File: config.mk
export PLATFORM = asap7
export DESIGN_NAME = add_sub_pipe_flat
export DESIGN_NICKNAME = d
export VERILOG_FILES = /design/src/rtl/add_sub_pipe_pkg.sv /design/src/rtl/add_sub_pipe_if.sv /design/src/rtl/add_sub_pipe_add_chunk.sv /design/src/rtl/add_sub_pipe.sv /design/src/flat_wrapper.sv
export SDC_FILE = /design/constraint.sdc
export NUM_CORES = 1
export LEC_CHECK = 0
export BUFFER_PORTS_ARGS = -buffer_cell BUFx2_ASAP7_75t_R
export CAP_MARGIN = 25
export CORE_AREA = 0.8 0.8 15 15.2
export CORNER = WC
export CTS_CLUSTER_DIAMETER = 10
export DETAILED_ROUTE_END_ITERATION = 8
export DIE_AREA = 0 0 15.8 16
export MAX_ROUTING_LAYER = M5
export PLACE_DENSITY_LB_ADDON = 0.3
export SKIP_CTS_REPAIR_TIMING = 1
export SKIP_LAST_GASP = 1
export SLEW_MARGIN = 20
export SYNTH_ARGS = -nofsm -noshare
export SYNTH_HDL_FRONTEND = slang
export SYNTH_SLANG_ARGS = --single-unit
File: constraint.sdc
# times in ps, capacitances in fF
create_clock -name clk -period 1580 [get_ports clk]
set_input_delay 237 -clock clk [delete_from_list [all_inputs] [get_ports clk]]
set_output_delay 237 -clock clk [all_outputs]
set_load 10 [all_outputs]
File: src/rtl/add_sub_pipe_pkg.sv
// Shared constants and helpers for the chunked pipelined adder/subtractor.
package add_sub_pipe_pkg;

  localparam int unsigned DEF_WIDTH  = 16;
  localparam int unsigned DEF_STAGES = 4;

  typedef enum logic {
    MODE_ADD = 1'b0,
    MODE_SUB = 1'b1
  } mode_e;

  typedef struct packed {
    logic c;
    logic ovf;
  } flags_t;

  function automatic int unsigned chunk_width(input int unsigned width, input int unsigned stages);
    return width / stages;
  endfunction

  // Subtraction is a + ~b + 1, so the incoming carry is forced in SUB mode.
  function automatic logic carry_in0(input logic sub, input logic cin);
    return (mode_e'(sub) == MODE_SUB) ? 1'b1 : cin;
  endfunction

endpackage

File: src/rtl/add_sub_pipe_if.sv
// Operand/result handshake bundle for add_sub_pipe.
interface add_sub_pipe_if
  import add_sub_pipe_pkg::*;
#(
  parameter int unsigned WIDTH = DEF_WIDTH
);
  logic             in_valid;
  logic             in_ready;
  logic [WIDTH-1:0] a;
  logic [WIDTH-1:0] b;
  logic             cin;
  logic             sub;
  logic             out_valid;
  logic             out_ready;
  logic [WIDTH-1:0] s;
  logic             c;
  logic             ovf;

  modport master (
    output in_valid, a, b, cin, sub, out_ready,
    input  in_ready, out_valid, s, c, ovf
  );

  modport slave (
    input  in_valid, a, b, cin, sub, out_ready,
    output in_ready, out_valid, s, c, ovf
  );
endinterface

File: src/rtl/add_sub_pipe_add_chunk.sv
// Ripple full-adder chain for one pipeline chunk; also exposes the carry into its MSB.
module add_chunk #(
  parameter int unsigned W = 4
) (
  input  logic [W-1:0] a,
  input  logic [W-1:0] b,
  input  logic         ci,
  output logic [W-1:0] s,
  output logic         co,
  output logic         cmsb
);
  logic [W:0] cy;

  always_comb begin
    cy    = '0;
    s     = '0;
    cy[0] = ci;
    for (int i = 0; i < int'(W); i++) begin
      s[i]    = a[i] ^ b[i] ^ cy[i];
      cy[i+1] = (a[i] & b[i]) | (cy[i] & (a[i] ^ b[i]));
    end
  end

  assign co   = cy[W];
  assign cmsb = cy[W-1];
endmodule

File: src/rtl/add_sub_pipe.sv
// Pipelined add/sub: one CHUNK-bit slice per stage, operands and partial sums ride along.
module add_sub_pipe
  import add_sub_pipe_pkg::*;
#(
  parameter int unsigned WIDTH  = DEF_WIDTH,
  parameter int unsigned STAGES = DEF_STAGES
) (
  input  logic          clk,
  input  logic          rst_n,
  add_sub_pipe_if.slave bus
);
  localparam int unsigned CHUNK = chunk_width(WIDTH, STAGES);

  logic             v_q   [STAGES];
  logic [WIDTH-1:0] a_q   [STAGES];
  logic [WIDTH-1:0] b_q   [STAGES];
  logic [WIDTH-1:0] sum_q [STAGES];
  flags_t           fl_q  [STAGES];

  logic             op_v   [STAGES];
  logic [WIDTH-1:0] op_a   [STAGES];
  logic [WIDTH-1:0] op_b   [STAGES];
  logic [WIDTH-1:0] op_sum [STAGES];
  logic             op_ci  [STAGES];
  logic [WIDTH-1:0] sum_nx [STAGES];
  logic [CHUNK-1:0] ch_s   [STAGES];
  logic             ch_co  [STAGES];
  logic             ch_cm  [STAGES];

  logic advance;

  // Whole pipe moves together; it only stalls when a result is waiting unclaimed.
  assign advance      = !v_q[STAGES-1] || bus.out_ready;
  assign bus.in_ready = advance;

  for (genvar k = 0; k < int'(STAGES); k++) begin : g_stage
    localparam int unsigned      LSB  = k * CHUNK;
    localparam logic [WIDTH-1:0] MASK = WIDTH'({CHUNK{1'b1}}) << LSB;

    if (k == 0) begin : g_head
      assign op_v[k]   = bus.in_valid;
      assign op_a[k]   = bus.a;
      assign op_b[k]   = (mode_e'(bus.sub) == MODE_SUB) ? ~bus.b : bus.b;
      assign op_ci[k]  = carry_in0(bus.sub, bus.cin);
      assign op_sum[k] = '0;
    end else begin : g_body
      assign op_v[k]   = v_q[k-1];
      assign op_a[k]   = a_q[k-1];
      assign op_b[k]   = b_q[k-1];
      assign op_ci[k]  = fl_q[k-1].c;
      assign op_sum[k] = sum_q[k-1];
    end

    add_chunk #(.W(CHUNK)) u_add (
      .a    (op_a[k][LSB +: CHUNK]),
      .b    (op_b[k][LSB +: CHUNK]),
      .ci   (op_ci[k]),
      .s    (ch_s[k]),
      .co   (ch_co[k]),
      .cmsb (ch_cm[k])
    );

    assign sum_nx[k] = (op_sum[k] & ~MASK) | (WIDTH'(ch_s[k]) << LSB);
  end

  // Stage registers; overflow is only meaningful out of the last stage.
  always_ff @(posedge clk) begin
    if (!rst_n) begin
      for (int k = 0; k < int'(STAGES); k++) begin
        v_q[k]   <= 1'b0;
        a_q[k]   <= '0;
        b_q[k]   <= '0;
        sum_q[k] <= '0;
        fl_q[k]  <= '0;
      end
    end else if (advance) begin
      for (int k = 0; k < int'(STAGES); k++) begin
        v_q[k]   <= op_v[k];
        a_q[k]   <= op_a[k];
        b_q[k]   <= op_b[k];
        sum_q[k] <= sum_nx[k];
        fl_q[k]  <= '{c: ch_co[k], ovf: ch_co[k] ^ ch_cm[k]};
      end
    end
  end

  assign bus.out_valid = v_q[STAGES-1];
  assign bus.s         = sum_q[STAGES-1];
  assign bus.c         = fl_q[STAGES-1].c;
  assign bus.ovf       = fl_q[STAGES-1].ovf;
endmodule

File: src/flat_wrapper.sv
// flat-port wrapper written by rule: the top's interface ports become plain ports
module add_sub_pipe_flat import add_sub_pipe_pkg::*;
#(
  parameter int unsigned WIDTH  = DEF_WIDTH,
  parameter int unsigned STAGES = DEF_STAGES
)
  (clk, rst_n, bus_in_valid, bus_a, bus_b, bus_cin, bus_sub, bus_out_ready, bus_in_ready, bus_out_valid, bus_s, bus_c, bus_ovf);
  add_sub_pipe_if #(.WIDTH(WIDTH)) bus_i ();
  input  logic clk;
  input  logic rst_n;
  input wire logic [$bits(bus_i.in_valid)-1:0] bus_in_valid;
  input wire logic [$bits(bus_i.a)-1:0] bus_a;
  input wire logic [$bits(bus_i.b)-1:0] bus_b;
  input wire logic [$bits(bus_i.cin)-1:0] bus_cin;
  input wire logic [$bits(bus_i.sub)-1:0] bus_sub;
  input wire logic [$bits(bus_i.out_ready)-1:0] bus_out_ready;
  output wire logic [$bits(bus_i.in_ready)-1:0] bus_in_ready;
  output wire logic [$bits(bus_i.out_valid)-1:0] bus_out_valid;
  output wire logic [$bits(bus_i.s)-1:0] bus_s;
  output wire logic [$bits(bus_i.c)-1:0] bus_c;
  output wire logic [$bits(bus_i.ovf)-1:0] bus_ovf;
  assign bus_i.in_valid = bus_in_valid;
  assign bus_i.a = bus_a;
  assign bus_i.b = bus_b;
  assign bus_i.cin = bus_cin;
  assign bus_i.sub = bus_sub;
  assign bus_i.out_ready = bus_out_ready;
  assign bus_in_ready = bus_i.in_ready;
  assign bus_out_valid = bus_i.out_valid;
  assign bus_s = bus_i.s;
  assign bus_c = bus_i.c;
  assign bus_ovf = bus_i.ovf;
  add_sub_pipe #(.WIDTH(WIDTH), .STAGES(STAGES)) u_core (.clk(clk), .rst_n(rst_n), .bus(bus_i));
endmodule
; ---- After elaboration in Yosys (flattened, before gate mapping)
; Memories as Yosys holds them, arrays and structs flattened.
; Cells that the tools add are included.
[word_totals]
regBits = 0
latch_bits = 0
mem_bits_rw = 204
romBits = 0
inputBits = 38
output_inout_bits = 20
elab_cells = 141
n_memories = 5
[classes]
addsub = 0
multipliers = 0
div = 0
n_lt_le_gt_ge = 0
eq_ne = 0
shifts = 0
n_mux = 26
bitwise_logic = 108
n_reduce_logical = 2
[mem_list]
columns = memory, words, word_bits, read_ports, rd_ports_with_merged_regs, write_ports, line_no
row1 = u_core.a_q, 4, 16, 3, 0, 4, add_sub_pipe.sv:15  ; logic [WIDTH-1:0] a_q [STAGES];
row2 = u_core.b_q, 4, 16, 3, 0, 4, add_sub_pipe.sv:16  ; logic [WIDTH-1:0] b_q [STAGES];
row3 = u_core.sum_q, 4, 16, 4, 0, 4, add_sub_pipe.sv:17  ; logic [WIDTH-1:0] sum_q [STAGES];
row4 = u_core.fl_q, 4, 2, 4, 0, 4, add_sub_pipe.sv:18  ; flags_t fl_q [STAGES];
row5 = u_core.v_q, 4, 1, 4, 0, 4, add_sub_pipe.sv:14  ; logic v_q [STAGES];
[ops]
columns = op, n
row1 = $mux W16, 13
row2 = $or A1 B1 Y1, 36
row3 = $xor A1 B1 Y1, 36
row4 = $and A1 B1 Y1, 32
row5 = $not A16 Y16, 1
row6 = $or A12 B16 Y16, 1
row7 = $or A16 B12 Y16, 1
row8 = $or A16 B8 Y16, 1
row9 = $mux W1, 9
row10 = $mux W2, 4
row11 = $logic_not A1 Y1, 1
row12 = $logic_or A1 B1 Y1, 1

; ---- Longest topological paths before layout
; Gate-level depths: netlist of the first run.
[logic_depth]
ltp_word = 13
mapped_depth = 12
depth_no_buf = 10

; ---- Hierarchy
; Synthesis of the first run repeated with hierarchy kept, for this count alone.
[hier_totals]
hier_cells = 542
hier_area_um2 = 68.395
[by_module_without_submodules]
columns = mod, instances, cells_per_inst, area_per_inst_um2, seq_area_each_um2
row1 = add_sub_pipe, 1, 494, 62.796, 28.285
row2 = add_chunk, 4, 12, 1.400, 0.000

; ---- Worst setup path before layout of the first run
; No wires, ideal clock.
[synth_path]
path_type = input to register
start = in bus_sub
end = mem u_core.fl_q[0][1] (netlist bit)
setup_time_ps = 8.5
arrival_ps = 699.8
setup_slack_ps = 871.7
path_stages = 12
path_buffers = 3
path_cell_list = BUFx4f BUFx3 XOR2x2 FAx1 INVx1 FAx1 INVx1 FAx1 FAx1 OR2x2 OA211x2 BUFx2
[synth_lines]
columns = element, line_no
row1 = from (decl), flat_wrapper.sv:15  ; input wire logic [$bits(bus_i.sub)-1:0] bus_sub;
row2 = to (decl), add_sub_pipe.sv:18

; ---- Final worst setup path of the first run
[layout_path]
start = in bus_out_ready
end = out bus_in_ready
[layout_between]
elab_chain_cells = 1
[layout_lines]
columns = element, line_no
row1 = from (decl), flat_wrapper.sv:16  ; input wire logic [$bits(bus_i.out_ready)-1:0] bus_out_ready;
row2 = $logic_or A1 B1 Y1, add_sub_pipe.sv:33  ; assign advance = !v_q[STAGES-1] || bus.out_ready;
row3 = to (decl), flat_wrapper.sv:17  ; output wire logic [$bits(bus_i.in_ready)-1:0] bus_in_ready;
; No other way between the ends.

==> summary.md, run 1 <==
| Metric | Value |
|---|---|
| Count leader, synth | DFFHQNx1 |
| Reg-to-reg slack, setup | 911 ps |
| Crit path from | bus_out_ready |
| Critical path class | in -> out |
| Die W | 15.8 µm |
| Total number of vias | 3472 |
| Slew @ Worst Pin | 244 ps |
| DRC | 0 |
| Final Max Slew Viols | 0 |
| Row count | 53 |
| Worst vdd rail ir drop | 0.512 mV |
| Largest net degree at the start of global routing | 86 |
| Antenna Nets Post-Route | 0 |
| GRT Total Usage | 0.0618 |
| Area occupied by multi-input gates | 26.0 µm² |
| Arr. time, crit path | 666 ps |
| Setup violators final | 0 |
| TritonCTS clock tree | done |
| First-pass GRT wire length | 1580 µm |
| Bufs on Longest Clock Path | 2 |
| Worst r2r path cells | 8 |
| GPL Wtd Cong | 0.559 |
| Starting Density | 0.341 |
| Synth Register Bits | 97 |
| Ys flop type | DFFHQNx1 |
| DR WL/cell | 1.54 µm |
| Slowest stage cell, crit path | INVx5 |
| Rel. slew slack | 0.237 |
| Worst Clk Skew | 7.03 ps |
| 1st-iter DRT viols | 163 |
| Fill count | 948 |
| Pwr Density | 1800 mW/mm² |
| Dpl hpwl | 609 µm |
| Layout Nets | 543 |
| WL final | 922 µm |
| Clk Latency, worst-skew pair | 97 ps |
| Area contributors post-synth | DFFHQNx1, OA211x2, NAND2x1 |
| Syn avg cell area | 0.129 µm² |
| Io pins | 58 |
| DR vias/cell | 5.79 |
| Worst setup SP type | input pin |
| Number of global-route vias before repair | 3547 |
| Cell taking the most area after synthesis | DFFHQNx1 |
| Register area | 28.3 µm² |
| Crit path max fanout | 85 |
| Reg2reg start | u_core.v_q[3]$_DFFE_PP_ |
| Yosys top cell area share | 0.410 |
| Ant diodes | 0 |
| Clock Sinks | 97 |
| Fin Setup TNS | 0 ps |
| Die Ht | 16 µm |
| RSZ-0062 raised after global routing | false |
| Status | complete, no violations |
| Crit Reg-Reg Endpoint | u_core.sum_q[0][49]$_SDFFCE_PN0P_ |
| Worst path max stage delay | 132 ps |
| Yosys cell types | 18 |
| Hold endpoint | u_core.sum_q[0][32]$_SDFFCE_PN0P_ |
| Syn Inst Count | 537 |
| CP Capture Type | primary output |
| Pre-antenna DRT Iters | 4 |
| CP cell instances | BUFx2, NOR2x2, BUFx5, INVx5, BUFx2 |
| Final Core Density | 0.339 |
| Total core area | 202 µm² |
| Layout cell share with drive strength beyond 1 | 0.423 |
| Tcrit/Tclk final | 0.572 |
| WP data required | 1343 ps |
| Hold wc startpoint | u_core.sum_q[0][16]$_SDFFCE_PN0P_ |
| Min Hold Slack | 108 ps |
| Commonest cells post-synth | DFFHQNx1, OA211x2, INVx1, NAND2x1, BUFx2 |
| Worst Hold Class | reg -> reg |
| IO Port Bufs | 57 |
| Most frequent cell on the critical path | BUFx2 |
| Die Area | 253 µm² |
| Synth Cell Area | 69.1 µm² |
| Final Hold Viols | 0 |
| Post-synthesis async set-or-reset flop share | 0 |
| Leakage Power | 794 nW |
| Grt ovf | 0 |
| Root Buffer | BUFx4 |
| Max Freq | 1110 MHz |
| Synthesis-to-layout area growth | -0.528% |
| Hold path cells | 2 |
| Net count after synthesis | 591 |
| Worst-path clk slew | 45 ps |
| Num CTS Buffers | 9 |
| Max capacitance violation total | 0 |
| # H-tree levels | 3 |
| Register area share after synthesis | 0.410 |
| Tmin final | 903 ps |
| Count of yosys warnings during synthesis | 1 |
## layout make-up
type / instances / share of cell area
clock buffers: 11 / 0.0227
clock inverters: 5 / 0.0104
flip-flops and latches: 97 / 0.412
multi-input cells: 229 / 0.378
well taps: 106 / 0.0450
repair buffers: 64 / 0.0747
inverters: 88 / 0.0569
## worst max path at each step
stage | to | slack (ps)
2_1_floorplan | u_core.fl_q[0][1]$_SDFFCE_PN0P_ | 872
3_3_place_gp | bus_in_ready | 712
3_5_place_dp | bus_in_ready | 707
4_1_cts | bus_in_ready | 706
5_1_grt | bus_in_ready | 670
6_report | bus_in_ready | 677
## layout by cell type, fill, tap and decap left out
cell	n
INVx6	1
BUFx3	1
INVx1	87
BUFx24	1
BUFx10	3
BUFx6f	2
BUFx2	58
FAx1	16
CKINVDCx5p33	1
XOR2x2	16
INVx5	3
BUFx4	9
DFFHQNx1	97
NOR2x1	1
OA21x2	12
NAND2x1	84
XNOR2x2	1
OA211x2	90
INVx3	1
AND2x2	1
NOR2x2	1
BUFx5	1
OR2x2	7
## flip-flops by register name, indices dropped and copies added, names as in the netlist
name and cells:
u_core.a_q 24, u_core.fl_q 5, u_core.v_q 4, u_core.b_q 24, u_core.sum_q 40
## cell families (layout without fill, tap and decap cells)
logic type               count (synthesis)  in the layout  synth area share
adder cells (fa/ha/maj)                 16             16            0.0473
buffers and inverters                  211            168             0.214
flip-flops                              97             97             0.410
XOR/XNOR                                17             17            0.0395
AND/OR/NAND/NOR                         94             94             0.120
AO/OA/AOI/OAI                          102            102             0.170
## stage by stage
| stage | std cells | total power [mW] | worst slack, ps | instance area [µm²] |
|---|---|---|---|---|
| finish | 600 | 0.124 | 677 | 68.7 |
| global route | 600 | 0.128 | 670 | 68.7 |
| CTS | 596 | 0.125 | 706 | 68.0 |
| detailed placement | 580 | 0.0889 | 707 | 65.7 |
| global placement | 580 | 0.0888 | 712 | 65.7 |
| floorplan | 537 | 0.0907 | 872 | 69.1 |
## where the power goes
part | total, mW | leakage, nW | switching [mW] | internal [mW]
sequential | 0.0656 | 265 | 0.00243 | 0.0629
combinational | 0.0209 | 491 | 0.00992 | 0.0105
clock | 0.0373 | 37.6 | 0.0205 | 0.0168
## layer usage
metal	global-route usage	up-vias	wire, µm	share of wire
M3	0.0826	111	405	0.44
M6	-	0	0	0
M4	0.0170	43	51	0.055
M5	0.0233	0	44	0.048
M7	-	-	0	0
M2	0.113	1851	421	0.46
M1	-	1467	-	-
## worst max-delay path, delay by kind of cell
family	cells	cell delay, ps
buffers and inverters	4	364
and+or+nand+nor	1	13
No activity file was read; power rests on OpenSTA's default activity.
==> run 2: changes to the inputs <==
==> constraint.sdc (replaced) <==
# times in ps, capacitances in fF
create_clock -name clk -period 755 [get_ports clk]
set_input_delay 113.25 -clock clk [delete_from_list [all_inputs] [get_ports clk]]
set_output_delay 113.25 -clock clk [all_outputs]
set_load 10 [all_outputs]
==> summary.md, run 2 (synthesis results as in run 1) <==
| Metric | Value |
|---|---|
| Starting Density | 0.341 |
| Buffers and inverters on the worst path | 4 |
| Number of global-route vias before repair | 3595 |
| Row count | 53 |
| Register area | 28.3 µm² |
| Reg-to-reg slack, setup | 232 ps |
| Worst setup SP type | register |
| Bufs on Longest Clock Path | 2 |
| WL final | 959 µm |
| Slowest stage cell, crit path | FAx1 |
| Root Buffer | BUFx4 |
| Reg2reg start | u_core.a_q[0][44]$_SDFFCE_PN0P_ |
| Dpl hpwl | 624 µm |
| WP data required | 831 ps |
| Total core area | 202 µm² |
| Status | complete, no violations |
| Max FFs per register | 40 |
| # H-tree levels | 3 |
| Max Freq | 1910 MHz |
| CP Capture Type | register |
| Worst-path clk slew | 45 ps |
| DR WL/cell | 1.61 µm |
| IO Port Bufs | 57 |
| Worst Hold Class | in -> reg |
| Area occupied by multi-input gates | 26.0 µm² |
| Tcrit/Tclk final | 0.693 |
| DRC | 0 |
| Die Ht | 16 µm |
| Fill count | 961 |
| GRT Total Usage | 0.0640 |
| Clock Sinks | 97 |
| Antenna Nets Post-Route | 0 |
| Setup violators final | 0 |
| Layout Nets | 540 |
| Total number of vias | 3582 |
| First-pass GRT wire length | 1620 µm |
| Worst path max stage delay | 92 ps |
| Critical path class | reg -> reg |
| Rel. slew slack | 0.254 |
| Worst r2r path cells | 10 |
| Layout cell share with drive strength beyond 1 | 0.420 |
| Hold path cells | 2 |
| Num CTS Buffers | 9 |
| Synthesis-to-layout area growth | -0.0846% |
| CP cell instances | INVx1, FAx1, INVx1, FAx1, INVx1, FAx1, INVx1, FAx1, NAND2x1, OA211x2 |
| Pre-antenna DRT Iters | 4 |
| Crit path max-delay family | adder cells |
| Die W | 15.8 µm |
| Fin Setup TNS | 0 ps |
| Pwr Density | 4110 mW/mm² |
| Slew @ Worst Pin | 239 ps |
| 1st-iter DRT viols | 110 |
| Max capacitance violation total | 0 |
| Hold wc startpoint | bus_a[13] |
| Tmin final | 523 ps |
| Worst vdd rail ir drop | 1.35 mV |
| Final Max Slew Viols | 0 |
| Hold endpoint | u_core.a_q[0][13]$_SDFFCE_PN0P_ |
| Io pins | 58 |
| Area after DPL | 65.8 µm² |
| GPL Wtd Cong | 0.577 |
| Die Area | 253 µm² |
| Final Instance Area | 69.0 µm² |
| Arr. time, crit path | 599 ps |
| Clk Latency, worst-skew pair | 97 ps |
| Min Hold Slack | 59.2 ps |
| Final Hold Viols | 0 |
| Worst Clk Skew | 6.63 ps |
| Crit path max fanout | 2 |
| RSZ-0062 raised after global routing | false |
| Final Core Density | 0.341 |
| Leakage Power | 800 nW |
| Most frequent cells in the layout | DFFHQNx1, OA211x2, INVx1 |
| Largest net degree at the start of global routing | 85 |
| Ant diodes | 0 |
| Most common cell after layout, fill and taps aside | DFFHQNx1 |
| Biggest register | u_core.sum_q |
| DR vias/cell | 6.00 |
| TritonCTS clock tree | done |
| Crit Reg-Reg Endpoint | u_core.sum_q[0][63]$_SDFFCE_PN0P_ |
| Largest regs | u_core.sum_q: 40 flops, u_core.a_q: 24 flops, u_core.b_q: 24 flops |
| Grt ovf | 0 |
[run 2: changes by cell type in the layout (fill, tap and decap cells not counted), sizes merged]
cell  previous run  this run
BUF             75        74
INV             92        90
[run 2: power by group]
| part | switching [mW] | internal (mW) | total, mW |
|---|---|---|---|
| sequential | 0.00501 | 0.132 | 0.137 |
| combinational | 0.0207 | 0.0218 | 0.0430 |
| clock | 0.0434 | 0.0606 | 0.104 |
| total | 0.0692 | 0.214 | 0.284 |
[run 2: layer usage]
layer / wire length, µm / vias up / track usage
M1: - / 1461 / -
M2: 436 / 1951 / 0.115
M3: 419 / 125 / 0.0872
M4: 53 / 45 / 0.0151
M5: 49 / 0 / 0.0260
M6: 0 / 0 / -
M7: 0 / - / -
[run 2: worst register-to-register path: stages, from the launching register on]
cell,delay (ps)
DFFHQNx1,92
INVx1,27
FAx1,37
INVx1,29
FAx1,39
INVx1,30
FAx1,49
INVx1,34
FAx1,93
NAND2x1,27
OA211x2,44
[run 2: how the worst max path moves through the flow]
stage | startpoint | to | slack, ps | cells past startpoint
3_5_place_dp | bus_sub | u_core.fl_q[0][1]$_SDFFCE_PN0P_ | 224 | 10
2_1_floorplan | bus_sub | u_core.fl_q[0][1]$_SDFFCE_PN0P_ | 170 | 12
5_1_grt | u_core.a_q[0][44]$_SDFFCE_PN0P_ | u_core.sum_q[0][63]$_SDFFCE_PN0P_ | 194 | 10
3_3_place_gp | bus_sub | u_core.fl_q[0][1]$_SDFFCE_PN0P_ | 224 | 10
6_report | u_core.a_q[0][44]$_SDFFCE_PN0P_ | u_core.sum_q[0][63]$_SDFFCE_PN0P_ | 232 | 10
4_1_cts | u_core.a_q[0][44]$_SDFFCE_PN0P_ | u_core.sum_q[0][63]$_SDFFCE_PN0P_ | 225 | 10
[run 2: area by class of cell]
class / instances / share of cell area
flip-flops and latches: 97 / 0.410
multi-input cells: 229 / 0.377
repair buffers: 61 / 0.0655
inverters: 88 / 0.0566
well taps: 106 / 0.0448
clock buffers: 13 / 0.0387
clock inverters: 3 / 0.00761
[run 2: per-stage QoR]
stage / power [mW] / instances / worst slack (ps)
6_report: 0.284 / 597 / 232
5_1_grt: 0.292 / 597 / 194
4_1_cts: 0.286 / 597 / 225
3_5_place_dp: 0.185 / 581 / 224
3_3_place_gp: 0.185 / 581 / 224
2_1_floorplan: 0.189 / 537 / 170
==> run 3: changes to the inputs <==
==> constraint.sdc (replaced) <==
# times in ps, capacitances in fF
create_clock -name clk -period 490 [get_ports clk]
set_input_delay 73.5 -clock clk [delete_from_list [all_inputs] [get_ports clk]]
set_output_delay 73.5 -clock clk [all_outputs]
set_load 10 [all_outputs]
==> summary.md, run 3 (synthesis results as in run 1) <==
| Metric | Value |
|---|---|
| Layout Nets | 549 |
| Worst Clk Skew | 7.04 ps |
| Worst setup margin | 11.7 ps |
| Final Hold Viols | 0 |
| Clk Latency, worst-skew pair | 98 ps |
| Antenna Nets Post-Route | 0 |
| Largest regs | u_core.sum_q: 40 flops, u_core.a_q: 24 flops, u_core.b_q: 24 flops |
| M2 WL | 433 µm |
| DR vias/cell | 5.90 |
| Die Area | 253 µm² |
| Largest net degree at the start of global routing | 85 |
| Total core area | 202 µm² |
| Detail Route M3 WL | 410 µm |
| Worst vdd rail ir drop | 2.09 mV |
| Max layer used | M5 |
| Fin Setup TNS | 0 ps |
| Crit path max fanout | 2 |
| Most frequent cells in the layout | DFFHQNx1, OA211x2, NAND2x1 |
| DRC | 0 |
| Rel. slew slack | 0.386 |
| Area after DPL | 66.4 µm² |
| CP Capture Type | register |
| Pre-antenna DRT Iters | 4 |
| Reg2reg start | u_core.a_q[0][44]$_SDFFCE_PN0P_ |
| Fill count | 948 |
| RSZ-0062 raised after global routing | true |
| WP data required | 566 ps |
| Hold wc startpoint | bus_a[13] |
| Layout cell share with drive strength beyond 1 | 0.438 |
| CP cell instances | INVx2, FAx1, INVx1, FAx1, INVx1, FAx1, INVx1, FAx1, NAND2x1, OA211x2 |
| Synthesis-to-layout area growth | 1.54% |
| Arr. time, crit path | 554 ps |
| Pwr Density | 6240 mW/mm² |
| Buffers and inverters on the worst path | 4 |
| Number of global-route vias before repair | 3581 |
| TritonCTS clock tree | done |
| IO Port Bufs | 57 |
| Setup violators final | 0 |
| Area occupied by multi-input gates | 26.0 µm² |
| Worst Hold Class | in -> reg |
| Num CTS Buffers | 9 |
| Worst path max stage delay | 93 ps |
| Final Max Slew Viols | 0 |
| # H-tree levels | 3 |
| Max capacitance violation total | 0 |
| Register area | 28.3 µm² |
| Leakage Power | 826 nW |
| Max FFs per register | 40 |
| Clock Sinks | 97 |
| DR WL/cell | 1.57 µm |
| M4 WL post-DR | 49 µm |
| Pwr Total | 0.438 mW |
| Status | complete, no violations |
| Worst-path clk slew | 45 ps |
| Max Freq | 2090 MHz |
| Ant diodes | 0 |
| Bufs on Longest Clock Path | 2 |
| Die W | 15.8 µm |
| Slowest stage cell, crit path | DFFHQNx1 |
| Setup slack at placement | -3.05 ps |
| Crit path max-delay family | adder cells |
| Most common cell after layout, fill and taps aside | DFFHQNx1 |
| Most frequent cell on the critical path | FAx1 |
| GRT Total Usage | 0.0639 |
| Crit path from | u_core.a_q[0][44]$_SDFFCE_PN0P_ |
| Grt ovf | 0 |
| Total number of vias | 3573 |
| Tcrit/Tclk final | 0.976 |
| Row count | 53 |
| Critical path class | reg -> reg |
| Starting Density | 0.341 |
| WL final | 952 µm |
| Biggest register | u_core.sum_q |
| Die Ht | 16 µm |
| First-pass GRT wire length | 1620 µm |
| Slew @ Worst Pin | 197 ps |
| Dpl hpwl | 637 µm |
| Root Buffer | BUFx4 |
| Worst setup SP type | register |
| GPL Wtd Cong | 0.546 |
| Io pins | 58 |
| Final Instance Area | 70.1 µm² |
| Tmin final | 478 ps |
| 1st-iter DRT viols | 127 |
-- run 3: changes by cell type in the layout (fill, tap and decap cells not counted), sizes merged --
cell | before | now
BUF | 74 | 83
-- run 3: final timing paths --
path / end / slack (ps) / cells past startpoint
setup / recovery: u_core.sum_q[0][63]$_SDFFCE_PN0P_ / 12 / 10
hold / removal: u_core.a_q[0][13]$_SDFFCE_PN0P_ / 20 / 2
setup reg to reg: u_core.sum_q[0][63]$_SDFFCE_PN0P_ / 12 / 10
hold reg to reg: u_core.v_q[3]$_DFFE_PP_ / 104 / 2
-- run 3: metrics by stage --
| stage | cells | hold WS (ps) | utilization |
|---|---|---|---|
| after floorplan | 537 | 106 | - |
| after global placement | 587 | 110 | 0.328 |
| after detailed placement | 587 | 110 | 0.328 |
| after CTS | 603 | 15.2 | 0.344 |
| after global routing | 606 | 10.8 | 0.346 |
| final | 606 | 19.9 | 0.346 |
-- run 3: layout make-up --
| type | count | area share |
|---|---|---|
| tap | 106 | 0.0441 |
| sequential | 97 | 0.403 |
| multi-input combinational | 229 | 0.371 |
| clock buffer | 13 | 0.0381 |
| clock inverter | 3 | 0.00749 |
| timing repair buffer | 70 | 0.0796 |
| inverter | 88 | 0.0566 |
-- run 3: metal layers --
| layer | GRT usage | up-vias |
|---|---|---|
| M6 | - | 0 |
| M7 | - | - |
| M1 | - | 1479 |
| M2 | 0.113 | 1939 |
| M5 | 0.0290 | 0 |
| M4 | 0.0158 | 43 |
| M3 | 0.0860 | 112 |
-- run 3: report_power, final --
group          internal [mW]  total [mW]  switching, mW  leakage (nW)
Sequential             0.203       0.211        0.00782           265
Clock                 0.0933       0.160         0.0664          59.6
Combinational         0.0343      0.0671         0.0323           502
